File: src/rtl/dpram_access_ctrl.sv
// dpram_access_ctrl: initiator side of a dual-port RAM.
// Two valid/ready request channels (A, B) are registered onto the matching RAM
// ports. Reads return the RAM's registered data two cycles after acceptance.
// Same-address hazards where at least one side writes are resolved by a
// toggling priority, so a stalled port always wins the next conflict.
// Optional feature macro: DPRAM_CTRL_COLL_CNT_EN builds the saturating
// conflict counter; without it coll_cnt is tied to zero.
module dpram_access_ctrl #(
  parameter int ADDR_W = 4,
  parameter int DATA_W = 8
) (
  input  logic              clk,
  input  logic              rst,
  input  logic              a_req_valid,
  output logic              a_req_ready,
  input  logic              a_req_we,
  input  logic [ADDR_W-1:0] a_req_addr,
  input  logic [DATA_W-1:0] a_req_wdata,
  output logic              a_rsp_valid,
  output logic [DATA_W-1:0] a_rsp_rdata,
  input  logic              b_req_valid,
  output logic              b_req_ready,
  input  logic              b_req_we,
  input  logic [ADDR_W-1:0] b_req_addr,
  input  logic [DATA_W-1:0] b_req_wdata,
  output logic              b_rsp_valid,
  output logic [DATA_W-1:0] b_rsp_rdata,
  output logic              ram_w_a,
  output logic [ADDR_W-1:0] ram_add_a,
  output logic [DATA_W-1:0] ram_d_in_a,
  input  logic [DATA_W-1:0] ram_d_out_a,
  output logic              ram_w_b,
  output logic [ADDR_W-1:0] ram_add_b,
  output logic [DATA_W-1:0] ram_d_in_b,
  input  logic [DATA_W-1:0] ram_d_out_b,
  output logic [7:0]        coll_cnt
);

  typedef enum logic {PRIO_A, PRIO_B} prio_t;

  prio_t prio;
  logic  conflict;
  logic  a_acc;
  logic  b_acc;
  logic  a_rd_pend;
  logic  b_rd_pend;

  // A conflict is a same-address pair where at least one side writes.
  assign conflict = a_req_valid & b_req_valid & (a_req_addr == b_req_addr)
                    & (a_req_we | b_req_we);

  // Only the priority holder may proceed during a conflict; nobody is ready in reset.
  assign a_req_ready = ~rst & (~conflict | (prio == PRIO_A));
  assign b_req_ready = ~rst & (~conflict | (prio == PRIO_B));

  assign a_acc = a_req_valid & a_req_ready;
  assign b_acc = b_req_valid & b_req_ready;

  // The RAM already registers its read data, so the response data is passed straight through.
  assign a_rsp_rdata = ram_d_out_a;
  assign b_rsp_rdata = ram_d_out_b;

  // Channel A issue stage: drive RAM port A for one cycle and track pending reads.
  always_ff @(posedge clk or posedge rst) begin
    if (rst) begin
      ram_w_a     <= 1'b0;
      ram_add_a   <= '0;
      ram_d_in_a  <= '0;
      a_rd_pend   <= 1'b0;
      a_rsp_valid <= 1'b0;
    end else begin
      ram_w_a     <= a_acc & a_req_we;
      a_rd_pend   <= a_acc & ~a_req_we;
      a_rsp_valid <= a_rd_pend;
      if (a_acc) begin
        ram_add_a  <= a_req_addr;
        ram_d_in_a <= a_req_wdata;
      end
    end
  end

  // Channel B issue stage: drive RAM port B for one cycle and track pending reads.
  always_ff @(posedge clk or posedge rst) begin
    if (rst) begin
      ram_w_b     <= 1'b0;
      ram_add_b   <= '0;
      ram_d_in_b  <= '0;
      b_rd_pend   <= 1'b0;
      b_rsp_valid <= 1'b0;
    end else begin
      ram_w_b     <= b_acc & b_req_we;
      b_rd_pend   <= b_acc & ~b_req_we;
      b_rsp_valid <= b_rd_pend;
      if (b_acc) begin
        ram_add_b  <= b_req_addr;
        ram_d_in_b <= b_req_wdata;
      end
    end
  end

  // Priority FSM: every conflict hands priority to the port that just lost.
  always_ff @(posedge clk or posedge rst) begin
    if (rst) begin
      prio <= PRIO_A;
    end else begin
      case (prio)
        PRIO_A:  if (conflict) prio <= PRIO_B;
        PRIO_B:  if (conflict) prio <= PRIO_A;
        default: prio <= PRIO_A;
      endcase
    end
  end

`ifdef DPRAM_CTRL_COLL_CNT_EN
  logic [7:0] coll_q;

  // Saturating count of arbitrated conflicts.
  always_ff @(posedge clk or posedge rst) begin
    if (rst) begin
      coll_q <= 8'd0;
    end else if (conflict && (coll_q != 8'hFF)) begin
      coll_q <= coll_q + 8'd1;
    end
  end

  assign coll_cnt = coll_q;
`else
  assign coll_cnt = 8'd0;
`endif

endmodule

File: config.mk
export PLATFORM = asap7
export DESIGN_NAME = dpram_access_ctrl
export DESIGN_NICKNAME = d
export VERILOG_FILES = /design/src/rtl/dpram_access_ctrl.sv
export SDC_FILE = /design/constraint.sdc
export NUM_CORES = 1
export LEC_CHECK = 0
export BUFFER_PORTS_ARGS = -buffer_cell BUFx2_ASAP7_75t_R
export CAP_MARGIN = 30
export CORE_UTILIZATION = 47
export CORNER = WC
export CTS_CLUSTER_DIAMETER = 5
export DETAILED_ROUTE_END_ITERATION = 8
export GPL_TIMING_DRIVEN = 0
export PLACE_DENSITY = 0.93
export RECOVER_POWER = 50
export SYNTH_ARGS = -nofsm -noshare
export SYNTH_HDL_FRONTEND = slang
export SYNTH_SLANG_ARGS = --single-unit
File: constraint.sdc
# times in ps, capacitances in fF
create_clock -name clk -period 400 [get_ports clk]
set_input_delay 80 -clock clk [delete_from_list [all_inputs] [get_ports clk]]
set_output_delay 80 -clock clk [all_outputs]
set_load 2 [all_outputs]
==> summary.txt, run 1 <==
Timing
  – Worst slew margin: around 66%
  – Least-Margin Pin Slew: 108 ps
  – Worst setup margin: -13.0 ps
  – Fmax: 2.42 GHz
  – Setup-failing EPs final: 1
  – RSZ-0062 raised after global routing: true
  – Final TNS setup: -13.0 ps
  – Fin crit period: 413 ps
  – Period utilization: 103%
  – Clock Skew: 6.31 ps
  – Final Max Slew Viols: 0
  – Final Hold Viols: 0

Synth
  – Top-count cell post-synth: INVx1
  – Syn avg cell area: around 0.14 sq um
  – Netlist cell types: 24
  – Post-synthesis sequential area ratio: roughly 46%
  – Largest cells by area after synthesis: DFFASRHQNx1 46%, BUFx2 8.1%, INVx1 7.9%, AOI22x1 6.9%, OA22x2 6.9%
  – Async SR Flop Fraction: 100%
  – Yosys top cell area share: a little under half
  – Predominant post-synthesis flop cell: DFFASRHQNx1
  – Synth area leader: DFFASRHQNx1
  – Synthesized area: between 20 and 30 sq um
  – Yosys warning count: 1
  – Cells after Synth: about 190
  – Top post-synthesis cells by count: 46 x INVx1, 31 x DFFASRHQNx1, 28 x BUFx2
  – FF+latch count, synth: 31

Clocking
  – Clock Pin Slew Worst Setup and Hold Paths: 47 ps
  – Num CTS Buffers: 5
  – Maximum root-to-sink buffer count: 2
  – Worst-skew pair later-pin latency: 75 ps
  – Cts hold-fix bufs: 0
  – CTS tree: done
  – CTS H-Tree Depth: 2
  – Root buf cell: BUFx2
  – Clock sinks: 31

Placement
  – Pre-CTS setup slack: -78.3 ps
  – Hpwl dp: around 430 um
  – GP Congestion: about 0.51
  – Placed instance count: 350
  – Port bufs: 75

Cells and area
  – Fillers: 290
  – Area growth, synth to finish: 39.7%
  – Antenna cells: 0
  – Share of layout cells above drive strength 1: 48.1%
  – Final core utilization: 69.2%
  – Final std cells w/o fill: 364
  – Final net count: between 300 and 400

Floorplanning
  – Core area: ~51 sq um
  – Initial core utilization: between 40% and 50%
  – FP Rows: 26
  – Die Y: ~9.3 um
  – Ports: 100
  – Die W: 9.34 um
  – Die Area: roughly 87 sq um

Worst setup path
  – Crit-path max FO: 5
  – Reg-to-reg critical path endpoint: ram_d_in_a[5]
  – Crit-path cells: BUFx2 -> XOR2x2 -> OR3x1 -> OR3x2 -> AND2x4 -> BUFx6f
  – Crit-path slowest cell: OR3x2
  – Crit path largest cell delay: 67 ps
  – Crit path DAT: roughly 330 ps
  – Worst r2r path cells: 5
  – CP top delay family: simple AND/OR/NAND/NOR gates
  – End of the critical path: b_req_ready
  – Worst r2r src: prio
  – Critical path depth: 6
  – CP Launch Type: input port
  – CP Capture Type: primary output
  – CP required: approximately 320 ps
  – R2r setup slk: ~58 ps
  – Kind of critical path: input port to primary output
  – CP startpoint: a_req_addr[1]
  – Worst path buffer plus inverter count: 2

Drt
  – DR iter-0 viols: 16
  – M4 wire length: roughly 70 um
  – Detailed-route via count: roughly 2000
  – WL per Instance: around 1.5 um
  – M2 WL: around 170 um
  – WL M3: approximately 240 um
  – DRC viols: 0
  – Drt total wl: roughly 540 um
  – DRT Pass-1 Iters: 2
  – Routed Antenna Nets: 0
  – Vias per Instance: 5.38

Run status
  – Failing checks: negative setup slack
  – Outcome: finished, violations left

Global route
  – Pin count of the biggest net entering global routing: between 40 and 50
  – Global-route wire length before repair: approximately 840 um
  – Gr ovfl total: 0
  – Vias in the first global route: roughly 2000
  – GRT Overall Usage: ~7.5%

Run
  – Max-cap violations: 0

Power
  – Peak VDD IR: between 1 and 1.5 mV
  – Leak: 339 nW
  – P per Cell Area: about 5200 nW/um^2

Hold path
  – HP Class: input port to register
==> placed cells by master, fill, tap and decap left out, drive strengths merged, types with 4 or more instances in the layout <==
cell type  instances
AND2               4
AND3              12
AOI22             12
BUF              121
DFFASRHQN         31
INV               47
OA22              12
OR3               14
TIEHI             31
TIELO              8
XNOR2              4
==> where the power goes <==
group	switching [mW]	internal [mW]
Clock	0.0247	0.0255
Sequential	0.00444	0.0709
Combinational	0.0291	0.0293
Total	0.0582	0.126
==> area by class of cell <==
class                   count  area [sq um]  area share (%)
tie cells                  39          1.71            4.82
repair buffers             82          6.09            17.2
clock buffers               7         0.744            2.10
multi-input cells          74          8.78            24.8
flip-flops and latches     31          11.8            33.2
well taps                  52          1.52            4.28
plain buffers              32          2.73            7.70
clock inverters             1        0.0729           0.206
inverters                  46          2.01            5.68
==> worst min-delay path by stage <==
stage                    from     endpoint  slack, ps  depth (start not counted)
finish               b_req_we    b_rd_pend         14                          2
global route         b_req_we    b_rd_pend          7                          2
CTS                  b_req_we    b_rd_pend         12                          2
detailed placement  b_rd_pend  b_rsp_valid         70                          1
global placement    a_rd_pend  a_rsp_valid         67                          1
floorplan           a_rd_pend  a_rsp_valid         67                          1
==> registers in the layout, indices dropped and copies added, names as in the netlist <==
| signal | count |
|---|---|
| ram_add_b | 4 |
| ram_d_in_a | 8 |
| b_rsp_valid | 1 |
| prio | 1 |
| ram_w_a | 1 |
| a_rsp_valid | 1 |
| ram_w_b | 1 |
| a_rd_pend | 1 |
| b_rd_pend | 1 |
| ram_d_in_b | 8 |
| ram_add_a | 4 |
==> cell families after synthesis <==
group	share of synthesized area [%]
AND/OR/NAND/NOR	14.5
other	0.345
buffers and inverters	18.9
flip-flops	46.4
AO/OA/AOI/OAI	15.5
XOR/XNOR	4.43
==> layer usage <==
layer	GRT usage, %	vias up	share of wire (%)
M5	5.92	0	11
M7	0	-	0
M6	0	0	0
M1	-	776	-
M2	14.3	957	32
M3	13.5	165	44
M4	3.80	62	13
==> worst register-to-register path, delay by kind of cell, from the launching register on <==
| kind | cells | stage delay (ps) |
|---|---|---|
| and+or+nand+nor | 1 | 51 |
| DFF | 1 | 103 |
| buffers and inverters | 2 | 83 |
| AOI/OAI and AO/OA | 2 | 103 |
==> stage by stage <==
stage	hold WS (ps)	total power [mW]	cell area, sq um
CTS	11.5	0.184	34.9
detailed placement	69.6	0.134	33.9
finish	13.8	0.184	35.4
floorplan	67.2	0.115	27.0
global route	6.74	0.191	35.4
global placement	67.4	0.133	33.9
==> timing repair <==
action / 4_1_cts / 5_1_grt
pin swaps: 1 / 3
setup buffers: 2 / 5
setup endpoints to repair: 2 / 2
gates resized for setup: 3 / 7
Note: power is estimated with default switching activity, not from simulation.
==> run 2, diff against run 1 <==
--- a/config.mk
+++ b/config.mk
@@ -5,9 +5,10 @@
 export SDC_FILE = /design/constraint.sdc
 export NUM_CORES = 1
 export LEC_CHECK = 0
+export ABC_AREA = 1
 export BUFFER_PORTS_ARGS = -buffer_cell BUFx2_ASAP7_75t_R
 export CAP_MARGIN = 30
-export CORE_UTILIZATION = 47
+export CORE_UTILIZATION = 49
 export CORNER = WC
 export CTS_CLUSTER_DIAMETER = 5
 export DETAILED_ROUTE_END_ITERATION = 8
==> summary.txt, run 2 <==
Timing
  – Final TNS setup: 0 ps (+13.0 ps)
  – Setup-failing EPs final: 0 (-1)
  – Fin crit period: 381 ps (-31.6 ps)
  – Final Hold Viols: 0 (unchanged)
  – Period utilization: 95.4% (-7.9 points)
  – Worst slew margin: 28.9% (-37 points)
  – Worst setup margin: 18.6 ps (+31.6 ps)
  – RSZ-0062 raised after global routing: false
  – Clock Skew: 7.54 ps (+1.23 ps)
  – Hold WS: 30.4 ps (+16.6 ps)
  – Final Max Slew Viols: 0 (unchanged)
  – Fmax: 2.62 GHz (+8.3%)
  – Least-Margin Pin Slew: 228 ps (+119 ps)

Power
  – Psw: 0.0714 mW (+23%)
  – Leak: 350 nW (+3.1%)
  – Peak VDD IR: 1.71 mV (+30%)
  – Pint: 0.126 mW (about the same)
  – P per Cell Area: 4980 nW/um^2 (-4.3%)
  – Seq pwr share: 35.1% (-5.8 points)
  – Power Total: 0.198 mW (+7.2%)
  – Clk network pwr share: 25.6% (-1.7 points)
  – Switching share of power: 36.1% (+4.6 points)
  – Logic pwr share: 39.3% (+7.5 points)

Hold path
  – Hold Crit Depth: 3 (+1)
  – WHS Endpoint: ram_d_in_a[6]
  – Hold Startpoint: a_req_wdata[6]
  – HP Class: input port to register

Drt
  – DRT Pass-1 Iters: 2 (unchanged)
  – DRC viols: 0 (unchanged)
  – Detailed-route via count: 2029 (+3.5%)
  – M4 wire length: 62 um (-11%)
  – WL per Instance: 1.50 um (+2.2%)
  – Drt total wl: 574 um (+7.3%)
  – M2 WL: 181 um (+7.1%)
  – Routed Antenna Nets: 0 (unchanged)
  – DR iter-0 viols: 34 (+18)
  – WL M3: 270 um (+15%)
  – Vias per Instance: 5.31 (-1.4%)

Global route
  – Gr ovfl total: 0 (unchanged)
  – Vias in the first global route: 2093 (+6.7%)
  – Pin count of the biggest net entering global routing: 34 (-17%)
  – GRT Overall Usage: 7.51% (-0.011 points)
  – Global-route wire length before repair: 917 um (+8.6%)

Synth
  – Synthesized area: 29.8 sq um (+17%)
  – Post-synthesis sequential area ratio: 39.5% (-6.9 points)
  – Cells after Synth: 199 (+7.0%)
  – Predominant post-synthesis flop cell: DFFASRHQNx1
  – Syn avg cell area: 0.150 sq um (+9.8%)
  – Synth area leader: DFFASRHQNx1
  – Top-count cell post-synth: INVx1
  – Top post-synthesis cells by count: 38 x INVx1, 31 x DFFASRHQNx1, 27 x BUFx2
  – Netlist cell types: 20 (-17%)
  – Largest cells by area after synthesis: DFFASRHQNx1 39%, NAND3x1 12%, OAI21x1 10%, NAND2x2 7.3%, BUFx2 6.6%
  – Yosys top cell area share: 39.5% (-6.9 points)
  – Yosys warning count: 1 (unchanged)
  – FF+latch count, synth: 31 (unchanged)
  – Async SR Flop Fraction: 100% (unchanged)

Clocking
  – Clock Pin Slew Worst Setup and Hold Paths: 49 ps (+2 ps)
  – Maximum root-to-sink buffer count: 2 (unchanged)
  – Worst-skew pair later-pin latency: 75 ps (about the same)
  – Clock sinks: 31 (unchanged)
  – Cts hold-fix bufs: 0 (unchanged)
  – Num CTS Buffers: 5 (unchanged)
  – CTS H-Tree Depth: 2 (unchanged)
  – Root buf cell: BUFx2
  – CTS tree: done

Floorplanning
  – Die Y: 9.79 um (+4.8%)
  – Initial core utilization: 51.0% (+1.5 points)
  – Core area: 58.4 sq um (+14%)
  – FP Rows: 28 (+7.7%)
  – Ports: 100 (unchanged)
  – Die W: 9.79 um (+4.8%)
  – Die Area: 95.9 sq um (+9.9%)

Worst setup path
  – Reg-to-reg critical path endpoint: ram_d_in_a[0]
  – CP Launch Type: register
  – Worst r2r path cells: 7 (+2)
  – Crit-path slowest cell: DFFASRHQNx1
  – Crit-path max FO: 10 (+5)
  – Crit path DAT: 430 ps (+97 ps)
  – Crit path largest cell delay: 111 ps (+44 ps)
  – Kind of critical path: register to register
  – CP Capture Type: register
  – CP top delay family: buffers and inverters
  – R2r setup slk: 19 ps (-39 ps)
  – Worst r2r src: prio
  – CP required: 448 ps (+128 ps)
  – Worst path buffer plus inverter count: 4 (+2)
  – Crit-path cells: BUFx3 -> BUFx2 -> BUFx2 -> OAI21x1 -> BUFx3 -> OAI21x1 -> NAND2x2

Cells and area
  – Final core utilization: 67.9% (-1.3 points)
  – Design Area, Final: 39.6 sq um (+12%)
  – Most common cell after layout, fill and taps aside: BUFx2
  – Most frequent cells in the layout: 112 x BUFx2, 35 x INVx1, 31 x DFFASRHQNx1, 31 x TIEHIx1, 26 x OAI21x1
  – Area growth, synth to finish: 33.2%
  – Biggest regs: ram_d_in_a x8, ram_d_in_b x8
  – Fillers: 324 (+12%)
  – Final net count: 371 (+3.9%)
  – Antenna cells: 0 (unchanged)
  – Share of layout cells above drive strength 1: 47.9% (-0.22 points)
  – Final std cells w/o fill: 382 (+4.9%)

Run status
  – Outcome: complete, no violations

Placement
  – Hpwl dp: 457 um (+7.4%)
  – Placed instance count: 365 (+4.3%)
  – Port bufs: 73 (-2.7%)
  – Pre-CTS setup slack: -84.1 ps (-5.80 ps)
  – DP Area: 38.3 sq um (+13%)
  – GP Congestion: 0.515 (+1.8%)

Run
  – Max-cap violations: 0 (unchanged)
## run 2: cell types whose count changed after synthesis, sizes merged, moves of 4 or more
cell   before  now
AND2        4    0
AND3       12    4
AOI22      12    0
INV        46   38
NAND2       2   27
NAND3       0   25
OA22       12    0
OAI21       0   26
OR3        14    0
## run 2: cell type report
type	count	area, sq um	share of cell area (%)
multi-input combinational	94	13.1	33.0
sequential	31	11.8	29.6
timing repair buffer	84	6.30	15.9
buffer	32	2.65	6.69
inverter	38	1.71	4.30
tie	39	1.71	4.30
tap	56	1.63	4.12
clock buffer	7	0.744	1.88
clock inverter	1	0.0729	0.184
## run 2: worst min-delay path, delay by kind of cell
family	cells	cell delay [ps]
buffers and inverters	1	24
and+or+nand+nor	2	33
## run 2: cell families after synthesis
logic type,after synthesis,share of synthesized area [%]
xor gates and xnor gates,5,2.69
DFF,31,39.5
buffers and inverters,72,16.3
AOI/OAI and AO/OA,28,11.0
and+or+nand+nor,61,30.3
other,2,0.294
## run 2: per-layer routing
layer,global-route usage [%],part of all wire [%],up-vias
M1,-,-,789
M2,13.8,32,1045
M3,14.3,47,137
M4,4.02,11,58
M5,5.11,10,0
M6,0,0,0
M7,0,0,-
## run 2: what timing repair did
action	CTS	global route
pin swaps	6	6
setup buffers	7	4
setup endpoints to repair	2	2
gates resized for setup	11	0
## run 2: worst max path at each step
stage / start / slack [ps] / to / cells after the start
after floorplan: b_req_valid / 1 / a_req_ready / 7
after global placement: b_req_addr[1] / -81 / a_req_ready / 8
after detailed placement: b_req_addr[1] / -84 / b_req_ready / 8
after CTS: prio / 0.4 / b_req_ready / 4
after global routing: prio / 9 / ram_d_in_a[0] / 7
final: prio / 19 / ram_d_in_a[0] / 7
## run 2: power by group through the flow
| stage | registers, mW | clock network [mW] | logic (mW) |
|---|---|---|---|
| 3_3_place_gp | 0.0713 | 0 | 0.0705 |
| 3_5_place_dp | 0.0715 | 0 | 0.0715 |
| 4_1_cts | 0.0694 | 0.0514 | 0.0764 |
| 6_report | 0.0693 | 0.0507 | 0.0776 |
| 2_1_floorplan | 0.0710 | 0 | 0.0517 |
| 5_1_grt | 0.0698 | 0.0531 | 0.0819 |
==> run 3, diff against run 2 <==
--- a/config.mk
+++ b/config.mk
@@ -8,12 +8,13 @@
 export ABC_AREA = 1
 export BUFFER_PORTS_ARGS = -buffer_cell BUFx2_ASAP7_75t_R
 export CAP_MARGIN = 30
+export CORE_ASPECT_RATIO = 0.7
 export CORE_UTILIZATION = 49
 export CORNER = WC
 export CTS_CLUSTER_DIAMETER = 5
 export DETAILED_ROUTE_END_ITERATION = 8
 export GPL_TIMING_DRIVEN = 0
-export PLACE_DENSITY = 0.93
+export PLACE_DENSITY = 0.86
 export RECOVER_POWER = 50
 export SYNTH_ARGS = -nofsm -noshare
 export SYNTH_HDL_FRONTEND = slang
==> summary.txt, run 3 (synthesis results as in run 2) <==
Drt
  – Vias per Instance: 5.54 (+4.4%)
  – DRC viols: 0 (unchanged)
  – WL per Instance: 1.56 um (+4.1%)
  – DRT Pass-1 Iters: 4 (+2)
  – Drt total wl: 577 um (+0.52%)
  – M4 wire length: 77 um (+24%)
  – Routed Antenna Nets: 0 (unchanged)
  – Detailed-route via count: 2046 (+0.84%)
  – WL M3: 255 um (-5.6%)
  – DR iter-0 viols: 59 (+74%)
  – M2 WL: 185 um (+2.2%)

Worst setup path
  – R2r setup slk: 43 ps (+25 ps)
  – Crit-path cells: BUFx2 -> XNOR2x2 -> NAND3x2 -> NOR2x2 -> AOI21x1 -> BUFx12 -> BUFx6f
  – CP Launch Type: input port
  – Crit-path slowest cell: XNOR2x2
  – Crit-path max FO: 3 (-7)
  – Worst r2r path cells: 6 (-1)
  – CP required: 320 ps (-128 ps)
  – Worst path buffer plus inverter count: 3 (-1)
  – CP startpoint: a_req_addr[3]
  – Kind of critical path: input port to primary output
  – Crit path DAT: 317 ps (-113 ps)
  – CP Capture Type: primary output
  – Reg-to-reg critical path endpoint: ram_d_in_a[7]
  – CP top delay family: buffers and inverters
  – Crit path largest cell delay: 64 ps (-47 ps)
  – Worst r2r src: prio

Placement
  – Hpwl dp: 480 um (+4.9%)
  – Port bufs: 73 (unchanged)
  – GP Congestion: 0.513 (-0.37%)
  – Placed instance count: 355 (-2.7%)

Floorplanning
  – Initial core utilization: 51.6% (+0.62 points)
  – Die Y: 8.52 um (-13%)
  – Core area: 57.7 sq um (-1.2%)
  – FP Rows: 23 (-18%)
  – Die W: 11.3 um (+16%)
  – Die Area: 96.4 sq um (+0.53%)
  – Ports: 100 (unchanged)

Power
  – P per Cell Area: 4810 nW/um^2 (-3.4%)
  – Pint: 0.120 mW (-5.0%)
  – Peak VDD IR: 2.55 mV (+49%)
  – Logic pwr share: 39.3% (about the same)
  – Switching share of power: 36.4% (+0.28 points)
  – Clk network pwr share: 23.9% (-1.7 points)
  – Leak: 348 nW (-0.53%)
  – Psw: 0.0687 mW (-3.8%)
  – Seq pwr share: 36.8% (+1.7 points)

Global route
  – Global-route wire length before repair: 914 um (-0.33%)
  – Vias in the first global route: 2107 (+0.67%)
  – GRT Overall Usage: 7.72% (+0.21 points)
  – Gr ovfl total: 0 (unchanged)
  – Pin count of the biggest net entering global routing: 34 (unchanged)

Timing
  – Clock Skew: 5.20 ps (-2.34 ps)
  – Final Hold Viols: 0 (unchanged)
  – Final Max Slew Viols: 0 (unchanged)
  – RSZ-0062 raised after global routing: true
  – Setup-failing EPs final: 0 (unchanged)
  – Hold WS: 29.7 ps (-0.759 ps)
  – Fmax: 2.52 GHz (-3.8%)
  – Fin crit period: 397 ps (+15.1 ps)
  – Period utilization: 99.1% (+3.8 points)
  – Least-Margin Pin Slew: 226 ps (-1.54 ps)
  – Worst slew margin: 29.4% (+0.48 points)

Cells and area
  – Most common cell after layout, fill and taps aside: BUFx2
  – Final std cells w/o fill: 369 (-3.4%)
  – Fillers: 331 (+2.2%)
  – Share of layout cells above drive strength 1: 47.7% (-0.17 points)
  – Biggest regs: ram_d_in_a x8, ram_d_in_b x8
  – Final net count: 368 (-0.81%)
  – Multi-input gate area: 13.1 sq um (+0.45%)
  – Antenna cells: 0 (unchanged)
  – Flip-flop and latch area: 11.8 sq um (unchanged)
  – Most frequent cells in the layout: 111 x BUFx2, 35 x INVx1, 31 x DFFASRHQNx1, 31 x TIEHIx1, 26 x OAI21x1
  – Area growth, synth to finish: 31.7%

Clocking
  – Root buf cell: BUFx2
  – Clock sinks: 31 (unchanged)
  – Worst-skew pair later-pin latency: 72 ps (-3 ps)
  – Cts hold-fix bufs: 0 (unchanged)
  – Num CTS Buffers: 5 (unchanged)
  – CTS tree: done
  – CTS H-Tree Depth: 2 (unchanged)
  – Maximum root-to-sink buffer count: 2 (unchanged)
  – Clock Pin Slew Worst Setup and Hold Paths: 48 ps (about the same)

Run status
  – Outcome: complete, no violations

Hold path
  – Hold Crit Depth: 3 (unchanged)
  – Hold Startpoint: b_req_wdata[3]
  – HP Class: input port to register
  – WHS Endpoint: ram_d_in_b[3]

Run
  – Max-cap violations: 0 (unchanged)
[run 3: cell types whose count changed in the layout (fill, tap and decap cells not counted), sizes merged]
cell / delta
BUF: -2
INV: -1
[run 3: final cells by class]
class | count | area share [%]
multi-input combinational | 94 | 33.5
sequential | 31 | 30.0
timing repair buffer | 80 | 15.1
buffer | 33 | 7.37
inverter | 38 | 4.35
tie | 39 | 4.35
tap | 46 | 3.42
clock buffer | 8 | 1.82
[run 3: how the worst max path moves through the flow]
stage	endpoint	slack, ps	depth (start not counted)
floorplan	a_req_ready	1	7
global placement	a_req_ready	-86	8
detailed placement	a_req_ready	-89	8
CTS	a_req_ready	1	7
global route	a_req_ready	-5	4
finish	a_req_ready	3	7
[run 3: metrics by stage]
step / worst slack [ps] / utilization [%] / power [mW] / instance area [sq um] / setup TNS (ps)
3_3_place_gp: -86.1 / 66.0 / 0.142 / 38.1 / -946
2_1_floorplan: 1.20 / - / 0.123 / 31.4 / 0
4_1_cts: 1.47 / 68.3 / 0.190 / 39.4 / 0
3_5_place_dp: -88.7 / 66.0 / 0.143 / 38.1 / -1071
6_report: 3.46 / 67.9 / 0.189 / 39.2 / 0
5_1_grt: -5.08 / 67.9 / 0.197 / 39.2 / -5.08
[run 3: metal layers]
metal  GRT usage [%]  share of wire [%]  vias up
M1                 -                  -      783
M2              15.3                 32     1047
M3              14.3                 44      148
M4              4.33                 13       68
M5              4.42                 10        0
M6                 0                  0        0
M7                 0                  0        -
[run 3: power groups by stage]
stage                     Combinational, mW  Sequential, mW  Clock, mW
after CTS                            0.0748          0.0690     0.0461
after global placement               0.0706          0.0714          0
final                                0.0742          0.0693     0.0451
after global routing                 0.0781          0.0698     0.0486
after floorplan                      0.0517          0.0710          0
after detailed placement             0.0717          0.0713          0
[run 3: repair_timing]
item,4_1_cts,5_1_grt
pin swaps,6,4
cloned,0,0
setup endpoints to repair,2,2
resized for setup,8,2
hold endpoints to repair,0,0
setup buffers,7,0
[run 3: worst register-to-register path: cells and delay by family, from the launching register on]
family | cells | stage delay, ps
buffers and inverters | 3 | 137
flip-flops | 1 | 104
AND/OR/NAND/NOR | 2 | 60
AO/OA/AOI/OAI | 1 | 30
